## src/rtl/ntt_pkg.sv

```systemverilog
// Shared types for the radix-2 NTT sequencer:
// state encoding and butterfly address helper.
package ntt_pkg;

  localparam logic [1:0] ST_IDLE  = 2'd0;
  localparam logic [1:0] ST_ISSUE = 2'd1;
  localparam logic [1:0] ST_DRAIN = 2'd2;
  localparam logic [1:0] ST_DONE  = 2'd3;

  typedef enum logic [1:0] {
    S_IDLE  = ST_IDLE,
    S_ISSUE = ST_ISSUE,
    S_DRAIN = ST_DRAIN,
    S_DONE  = ST_DONE
  } state_e;

  localparam int MAX_LOG_N = 12;

  typedef struct packed {
    logic [MAX_LOG_N-1:0] a;
    logic [MAX_LOG_N-1:0] b;
    logic [MAX_LOG_N-1:0] tw;
  } bfly_addr_t;

  // Butterfly j of stage s: upper/lower leg
  // addresses and twiddle index.
  function automatic bfly_addr_t bfly_addr(
    input int unsigned s,
    input int unsigned j,
    input int unsigned log_n
  );
    int unsigned half;
    int unsigned grp;
    int unsigned k;
    int unsigned a;
    bfly_addr_t  r;
    half = 32'd1 << s;
    grp  = j >> s;
    k    = j & (half - 32'd1);
    a    = (grp << (s + 32'd1)) + k;
    r.a  = MAX_LOG_N'(a);
    r.b  = MAX_LOG_N'(a + half);
    r.tw = MAX_LOG_N'(k << (log_n - 32'd1 - s));
    return r;
  endfunction

endpackage

```

## src/rtl/ntt_delay_line.sv

```systemverilog
// Resettable DEPTH-stage shift register.
// Ports: clk, rst (async high), d_i in, q_o tail.
module ntt_delay_line #(
  parameter int WIDTH = 8,
  parameter int DEPTH = 4
) (
  input  logic             clk,
  input  logic             rst,
  input  logic [WIDTH-1:0] d_i,
  output logic [WIDTH-1:0] q_o
);

  logic [WIDTH-1:0] sr_q [DEPTH];

  always_ff @(posedge clk or posedge rst) begin
    if (rst) begin
      for (int i = 0; i < DEPTH; i++) begin
        sr_q[i] <= '0;
      end
    end else begin
      sr_q[0] <= d_i;
      for (int i = 1; i < DEPTH; i++) begin
        sr_q[i] <= sr_q[i-1];
      end
    end
  end

  assign q_o = sr_q[DEPTH-1];

endmodule

```

## src/rtl/ntt_radix2_ctrl.sv

```systemverilog
// Radix-2 in-place NTT sequencer: issues
// butterfly read/twiddle addresses stage by
// stage, drains the datapath between stages
// and delays addresses for write-back.
// Ports: clk, rst (async high), start, hold
// in; busy, done, stage, rd_*, tw_addr,
// wr_* out (all registered).
module ntt_radix2_ctrl
  import ntt_pkg::*;
#(
  parameter int LOG_N    = 8,
  parameter int PIPE_LAT = 4
) (
  input  logic                     clk,
  input  logic                     rst,
  input  logic                     start,
  input  logic                     hold,
  output logic                     busy,
  output logic                     done,
  output logic [$clog2(LOG_N)-1:0] stage,
  output logic                     rd_en,
  output logic [LOG_N-1:0]         rd_addr_a,
  output logic [LOG_N-1:0]         rd_addr_b,
  output logic [LOG_N-2:0]         tw_addr,
  output logic                     wr_en,
  output logic [LOG_N-1:0]         wr_addr_a,
  output logic [LOG_N-1:0]         wr_addr_b
);

  localparam int SW = $clog2(LOG_N);
  localparam int JW = LOG_N - 1;
  localparam int DW = 2 * LOG_N + 1;

  localparam logic [JW-1:0] J_LAST = '1;
  localparam logic [SW-1:0] S_LAST =
    SW'(LOG_N - 1);
  localparam logic [3:0] DRAIN_INIT =
    4'(PIPE_LAT - 1);

  state_e          state_q;
  logic [SW-1:0]   s_q;
  logic [JW-1:0]   j_q;
  logic [3:0]      cnt_q;
  logic            busy_q;
  logic            done_q;
  logic            rd_en_q;
  logic [LOG_N-1:0] rd_a_q;
  logic [LOG_N-1:0] rd_b_q;
  logic [JW-1:0]   tw_q;

  bfly_addr_t       addr_d;
  logic [LOG_N-1:0] rd_a_d;
  logic [LOG_N-1:0] rd_b_d;
  logic [JW-1:0]    tw_d;
  logic             unused_addr_bits;

  always_comb begin
    addr_d = bfly_addr(32'(s_q), 32'(j_q),
                       32'(LOG_N));
    rd_a_d = addr_d.a[LOG_N-1:0];
    rd_b_d = addr_d.b[LOG_N-1:0];
    tw_d   = addr_d.tw[JW-1:0];
  end

  assign unused_addr_bits = ^addr_d;

  // busy lags state by one edge so it rises
  // together with the first issue strobe.
  always_ff @(posedge clk or posedge rst) begin
    if (rst) begin
      state_q <= S_IDLE;
      s_q     <= '0;
      j_q     <= '0;
      cnt_q   <= '0;
      busy_q  <= 1'b0;
      done_q  <= 1'b0;
      rd_en_q <= 1'b0;
      rd_a_q  <= '0;
      rd_b_q  <= '0;
      tw_q    <= '0;
    end else begin
      busy_q  <= (state_q != S_IDLE);
      done_q  <= 1'b0;
      rd_en_q <= 1'b0;
      unique case (state_q)
        S_IDLE: begin
          if (start) begin
            s_q     <= '0;
            j_q     <= '0;
            state_q <= S_ISSUE;
          end
        end
        S_ISSUE: begin
          if (!hold) begin
            rd_en_q <= 1'b1;
            rd_a_q  <= rd_a_d;
            rd_b_q  <= rd_b_d;
            tw_q    <= tw_d;
            j_q     <= j_q + JW'(1);
            if (j_q == J_LAST) begin
              cnt_q   <= DRAIN_INIT;
              state_q <= S_DRAIN;
            end
          end
        end
        S_DRAIN: begin
          if (cnt_q != 4'd0) begin
            cnt_q <= cnt_q - 4'd1;
          end else if (s_q == S_LAST) begin
            state_q <= S_DONE;
          end else begin
            s_q     <= s_q + SW'(1);
            j_q     <= '0;
            state_q <= S_ISSUE;
          end
        end
        S_DONE: begin
          done_q  <= 1'b1;
          state_q <= S_IDLE;
        end
      endcase
    end
  end

  logic [DW-1:0] wb_d;
  logic [DW-1:0] wb_q;

  assign wb_d = {rd_en_q, rd_a_q, rd_b_q};

  ntt_delay_line #(
    .WIDTH (DW),
    .DEPTH (PIPE_LAT)
  ) u_wb_dly (
    .clk (clk),
    .rst (rst),
    .d_i (wb_d),
    .q_o (wb_q)
  );

  assign busy      = busy_q;
  assign done      = done_q;
  assign stage     = s_q;
  assign rd_en     = rd_en_q;
  assign rd_addr_a = rd_a_q;
  assign rd_addr_b = rd_b_q;
  assign tw_addr   = tw_q;
  assign wr_en     = wb_q[DW-1];
  assign wr_addr_a = wb_q[2*LOG_N-1:LOG_N];
  assign wr_addr_b = wb_q[LOG_N-1:0];

endmodule

```

## config.mk

```make
export PLATFORM = asap7
export DESIGN_NAME = ntt_radix2_ctrl
export DESIGN_NICKNAME = d
export VERILOG_FILES = /design/src/rtl/ntt_pkg.sv /design/src/rtl/ntt_delay_line.sv /design/src/rtl/ntt_radix2_ctrl.sv
export SDC_FILE = /design/constraint.sdc
export NUM_CORES = 1
export LEC_CHECK = 0
export ABC_AREA = 1
export BUFFER_PORTS_ARGS = -buffer_cell BUFx2_ASAP7_75t_R
export CORE_MARGIN = 1.5
export CORE_UTILIZATION = 30
export CORNER = WC
export CTS_BUF_LIST = BUFx16f_ASAP7_75t_R
export DETAILED_ROUTE_END_ITERATION = 10
export GPL_ROUTABILITY_DRIVEN = 1
export GPL_TIMING_DRIVEN = 0
export PLACE_DENSITY = 0.55
export SKIP_LAST_GASP = 1
export SLEW_MARGIN = 0
export SYNTH_ARGS = -nofsm -noshare
export SYNTH_HDL_FRONTEND = slang
export SYNTH_SLANG_ARGS = --single-unit
```

## constraint.sdc

```tcl
# times in ps, capacitances in fF
create_clock -name clk -period 1005 [get_ports clk]
set_input_delay 150.75 -clock clk [delete_from_list [all_inputs] [get_ports clk]]
set_output_delay 150.75 -clock clk [all_outputs]
set_load 2 [all_outputs]
```

==> results of run 1 <==
[routing by layer]
layer | vias up | wire [µm]
M4 | 36 | 90
M6 | 0 | 0
M5 | 0 | 28
M2 | 2402 | 466
M7 | - | 0
M1 | 1622 | -
M3 | 176 | 660
[area by class of cell]
class	instances	area [µm²]
multi-input cells	200	21.2
tie cells	110	4.81
inverters	125	5.89
well taps	112	3.27
fillers	1133	144
clock inverters	7	1.52
flip-flops and latches	110	41.7
clock buffers	9	2.89
plain buffers	28	2.83
repair buffers	51	4.21
[logic make-up (layout without fill, tap and decap cells)]
logic type      Yosys count  count (layout)  synth area share
compound gates          102             102             0.165
xor+xnor                  1               1           0.00224
buf+inv                 153             220             0.121
flops                   110             110             0.582
other cells               1             110          0.000611
simple gates             97              97             0.128
[registers in the layout, indices dropped and copies added (netlist names)]
name / flops
rd_addr_a: 8
state_q: 2
u_wb_dly.q_o: 17
rd_en: 1
busy: 1
tw_addr: 7
j_q: 7
stage: 3
u_wb_dly.sr_q: 51
done: 1
cnt_q: 4
rd_addr_b: 8
[report_power, final]
part	switching [mW]	internal [mW]
Combinational	0.0437	0.0289
Sequential	0.00845	0.112
Clock	0.0448	0.0534
[final timing paths]
path                              startpoint                 to  slack [ps]  cells after the start
setup / recovery                    stage[0]           stage[0]         526                      4
hold / removal             u_wb_dly.sr_q[51]  u_wb_dly.sr_q[34]          62                      1
setup reg to reg                      j_q[6]       rd_addr_b[5]         556                      9
hold reg to reg            u_wb_dly.sr_q[51]  u_wb_dly.sr_q[34]          62                      1
max in group asynchronous                rst           stage[1]         773                      3
min in group asynchronous                rst    u_wb_dly.q_o[5]         110                      2
[Yosys cell counts, drive strengths merged]
master     count  area, µm²
AND2           9      0.904
AND3          12       1.17
AO21          19       1.68
AO22           2      0.262
AO221          3      0.437
AO32           1      0.117
AOI21         28       3.27
AOI22          9       1.31
BUF           28       2.83
DFFASRHQN    110       41.7
INV          125       5.85
NAND2         32       2.97
NAND3          1      0.160
NOR2          34       3.21
OA21           4      0.408
OA211          1      0.117
OA22           2      0.292
OAI21         30       3.50
OAI22          3      0.437
OR3            9      0.787
TIEHI          1     0.0437
XOR2           1      0.160
[critical path, stage by stage (launching register included)]
cell	delay [ps]
DFFASRHQNx1	103
BUFx12f	43
INVx8	18
BUFx3	48
BUFx2	45
==> impl_metrics.env, run 1 <==
export IMPL_status="completed"
export IMPL_maxCapViolations=0
export IMPL_gp_congestion=0.545
export IMPL_cp_end_kind="output pin"
export IMPL_p_total_mw=0.292
export IMPL_hp_class="reg2reg"
export IMPL_rsz0062_at_grt="no"
export IMPL_drt_initial_drc_count=113
export IMPL_die_w_um=18.4
export IMPL_utilization=0.379
export IMPL_grt_pass1_wl_mm=2.03
export IMPL_hold_violations=0
export IMPL_ir_drop_mv=1.15
export IMPL_yosysSeqAreaShare=0.582
export IMPL_final_setup_worst_slack_ps=526
export IMPL_yosys_register_bits=110
export IMPL_cts_tree="built"
export IMPL_pre_cts_slack_ps=510
export IMPL_synthCells=464
export IMPL_max_freq_mhz=2090
export IMPL_cts_hold_buf=0
export IMPL_rows=56
export IMPL_first_global_vias=3977
export IMPL_path_clk_slew_ps=21
export IMPL_drt_wl_total_mm=1.25
export IMPL_cellPowerDensity_nw_per_um2=3310
export IMPL_grt_overflow=0
export IMPL_die_area_um2=340
export IMPL_ios=50
export IMPL_ctsRootBufferMaster="BUFx16f"
export IMPL_fin_crit_sh=0.477
export IMPL_m3_usage=0.101
export IMPL_fin_cells=752
export IMPL_grt_max_degree=41
export IMPL_vias_per_cell=5.63
export IMPL_design_core_area_um2=233
export IMPL_numPortBuffers=49
export IMPL_worst_slew_pin_slew_ps=156
export IMPL_cts_resized_gates=0
export IMPL_final_common_cell="INVx1"
export IMPL_power_leakage_nw=865
export IMPL_finalInstanceArea_um2=88.3
export IMPL_cts_buffers=9
export IMPL_track_usage=0.0467
export IMPL_fin_setup_tns_ps=0
export IMPL_final_cell_mix="113 x INVx1, 110 x DFFASRHQNx1, 110 x TIEHIx1"
export IMPL_slew_violations=0
export IMPL_n_antenna_cell=0
export IMPL_top_usage_layer="M3"
export IMPL_cp_required_ps=854
export IMPL_crit_type="reg2out"
export IMPL_crit_path_start_kind="flip-flop"
export IMPL_gr_usage_m2=0.0983
export IMPL_dpl_cell_count=736
export IMPL_dpl_cell_area_um2=83.9
export IMPL_start_util=0.308
export IMPL_cts_setup_buffers=0
export IMPL_via_count=4236
export IMPL_yosysWarnings=1
export IMPL_htreeDepth=3
export IMPL_drc=0
export IMPL_worstPathMaxFanout=10
export IMPL_dpl_hpwl_um=964
export IMPL_relSlewSlack=0.513
export IMPL_insertion_delay_ps=69
export IMPL_hold_ws_ps=61.9
export IMPL_clkSinkCount=110
export IMPL_fin_crit_ps=479
export IMPL_syn_area_um2=71.6
export IMPL_final_nets=639
export IMPL_synth_distinct_cells=35
export IMPL_drtAntennaViolNets=0
export IMPL_setup_viol=0
export IMPL_worstPathArrival_ps=328
export IMPL_drive_above_1_share=0.208
export IMPL_area_growth_pct=23.3
export IMPL_syn_area_per_cell_um2=0.154
export IMPL_firstDrtPassIters=3
export IMPL_fin_skew_ps=6.14
export IMPL_cts_path_max_buffers=2
export IMPL_use_m4=0.0153
export IMPL_wl_per_cell_um=1.66
export IMPL_die_y_um=18.4
Power figures use the tool's default switching activity.
==> run 2: changes to the inputs <==
--- a/config.mk
+++ b/config.mk
@@ -14,7 +14,7 @@
 export DETAILED_ROUTE_END_ITERATION = 10
 export GPL_ROUTABILITY_DRIVEN = 1
 export GPL_TIMING_DRIVEN = 0
-export PLACE_DENSITY = 0.55
+export PLACE_DENSITY = 0.57
 export SKIP_LAST_GASP = 1
 export SLEW_MARGIN = 0
 export SYNTH_ARGS = -nofsm -noshare
==> constraint.sdc (replaced) <==
# times in ps, capacitances in fF
create_clock -name clk -period 430 [get_ports clk]
set_input_delay 64.5 -clock clk [delete_from_list [all_inputs] [get_ports clk]]
set_output_delay 64.5 -clock clk [all_outputs]
set_load 2 [all_outputs]
==> run 2 against run 1 <==
  * First-iteration DRC count down 17%
  * Final area up 2.2%
  * Register-to-register slack worse by 540 ps
  * Critical path depth up 4
  * Clock skew down 0.59 ps
  * Global-route usage about the same
  * Sequential power up 130%
==> impl_metrics.env, run 2 (same netlist as run 1, synthesis figures left out) <==
export IMPL_fin_skew_ps=5.55
export IMPL_finalInstanceArea_um2=90.3
export IMPL_start_util=0.308
export IMPL_setup_viol=0
export IMPL_max_freq_mhz=2390
export IMPL_critPathSlowestCell="DFFASRHQNx1"
export IMPL_crit_chain="INVx3 -> AND3x4 -> NAND2x2 -> NOR2x1 -> AND2x4 -> AOI21x1 -> OR3x1 -> OAI21x1"
export IMPL_insertion_delay_ps=68
export IMPL_drtAntennaViolNets=0
export IMPL_grt_overflow=0
export IMPL_crit_type="reg2reg"
export IMPL_gp_congestion=0.533
export IMPL_crit_path_start_kind="flip-flop"
export IMPL_dpl_hpwl_um=956
export IMPL_drt_initial_drc_count=94
export IMPL_slew_violations=0
export IMPL_area_growth_pct=26.0
export IMPL_worstPathMaxFanout=7
export IMPL_rows=56
export IMPL_ios=50
export IMPL_die_w_um=18.4
export IMPL_cts_tree="built"
export IMPL_htreeDepth=3
export IMPL_m4WireLength_um=85
export IMPL_hold_violations=0
export IMPL_n_antenna_cell=0
export IMPL_slowest_delay_ps=110
export IMPL_ctsRootBufferMaster="BUFx16f"
export IMPL_track_usage=0.0469
export IMPL_cp_end_kind="flip-flop"
export IMPL_rrSetupSlack_ps=12
export IMPL_wl_m3_um=668
export IMPL_cellPowerDensity_nw_per_um2=7500
export IMPL_ir_drop_mv=2.98
export IMPL_cp_required_ps=465
export IMPL_drt_wl_total_mm=1.27
export IMPL_cts_buffers=9
export IMPL_m2_length_um=493
export IMPL_wl_per_cell_um=1.64
export IMPL_fin_crit_ps=418
export IMPL_drc=0
export IMPL_numPortBuffers=49
export IMPL_rsz0062_at_grt="yes"
export IMPL_firstDrtPassIters=4
export IMPL_die_area_um2=340
export IMPL_clkSinkCount=110
export IMPL_fin_setup_tns_ps=0
export IMPL_final_cell_mix="110 x INVx1, 110 x DFFASRHQNx1, 110 x TIEHIx1"
export IMPL_vias_per_cell=5.63
export IMPL_via_count=4370
export IMPL_die_y_um=18.4
export IMPL_p_total_mw=0.677
export IMPL_grt_pass1_wl_mm=2.04
export IMPL_drive_above_1_share=0.247
export IMPL_hp_class="in2async"
export IMPL_power_leakage_nw=920
export IMPL_status="completed"
export IMPL_first_global_vias=3893
export IMPL_largest_reg_flops=51
export IMPL_cts_path_max_buffers=2
export IMPL_dpl_cell_area_um2=84.1
export IMPL_design_core_area_um2=233
export IMPL_fin_crit_sh=0.972
export IMPL_grt_max_degree=48
export IMPL_worstPathArrival_ps=453
export IMPL_worst_slew_pin_slew_ps=100
export IMPL_relSlewSlack=0.686
export IMPL_top_register="u_wb_dly.sr_q"
export IMPL_path_clk_slew_ps=19
export IMPL_final_nets=663
export IMPL_maxCapViolations=0
[run 2: changes by cell type in the layout (fill, tap and decap cells not counted), sizes merged]
cell	delta
INV	+1
CKINVDC	-1
BUF	+24
[run 2: timing repair]
item,CTS,global route
setup endpoints to repair,21,18
gates resized for setup,2,8
pin swaps,0,7
setup buffers,5,19
hold buffers,0,0
[run 2: per-stage QoR]
stage                     worst slack [ps]   util  std cells  hold WS (ps)
after floorplan                       25.2      -        573          67.2
after global placement               -15.3  0.358        734          67.2
after detailed placement             -19.7  0.362        736          67.7
after CTS                             4.27  0.381        757          12.3
after global routing                 -1.11  0.388        776          11.6
final                                 11.9  0.388        776          14.3
[run 2: cell type report]
class                      count  area [µm²]
sequential                   110        41.7
tie                          110        4.81
inverter                     125        5.95
buffer                        28        2.80
fill                        1123         142
clock inverter                 7        1.06
multi-input combinational    200        21.4
timing repair buffer          75        6.40
tap                          112        3.27
clock buffer                   9        2.89
[run 2: critical path: cells and delay by family (launching register included)]
family | cells | cell delay, ps
AO/OA/AOI/OAI | 2 | 46
flip-flops | 1 | 110
AND/OR/NAND/NOR | 5 | 187
buffers and inverters | 1 | 38
[run 2: power breakdown]
| part | total [mW] | internal [mW] | switching, mW | leakage (nW) |
|---|---|---|---|---|
| clock | 0.216 | 0.120 | 0.0953 | 75.1 |
| sequential | 0.281 | 0.263 | 0.0177 | 248 |
| combinational | 0.181 | 0.0726 | 0.107 | 597 |
[run 2: final timing paths]
path,from,end,cells after the start
min in group clk,u_wb_dly.sr_q[65],u_wb_dly.sr_q[48],1
worst max-delay path,j_q[0],cnt_q[1],8
worst max register to register,j_q[0],cnt_q[1],8
worst min-delay path,rst,u_wb_dly.sr_q[31],2
max in group asynchronous,rst,tw_addr[6],4
worst min register to register,u_wb_dly.sr_q[65],u_wb_dly.sr_q[48],1
[run 2: layer usage]
metal | vias to the layer above | GRT usage | share of wire
M1 | 1670 | - | -
M2 | 2506 | 0.103 | 0.39
M3 | 157 | 0.0971 | 0.52
M4 | 37 | 0.0177 | 0.067
M5 | 0 | 0.0111 | 0.020
M6 | 0 | 0 | 0
M7 | - | 0 | 0
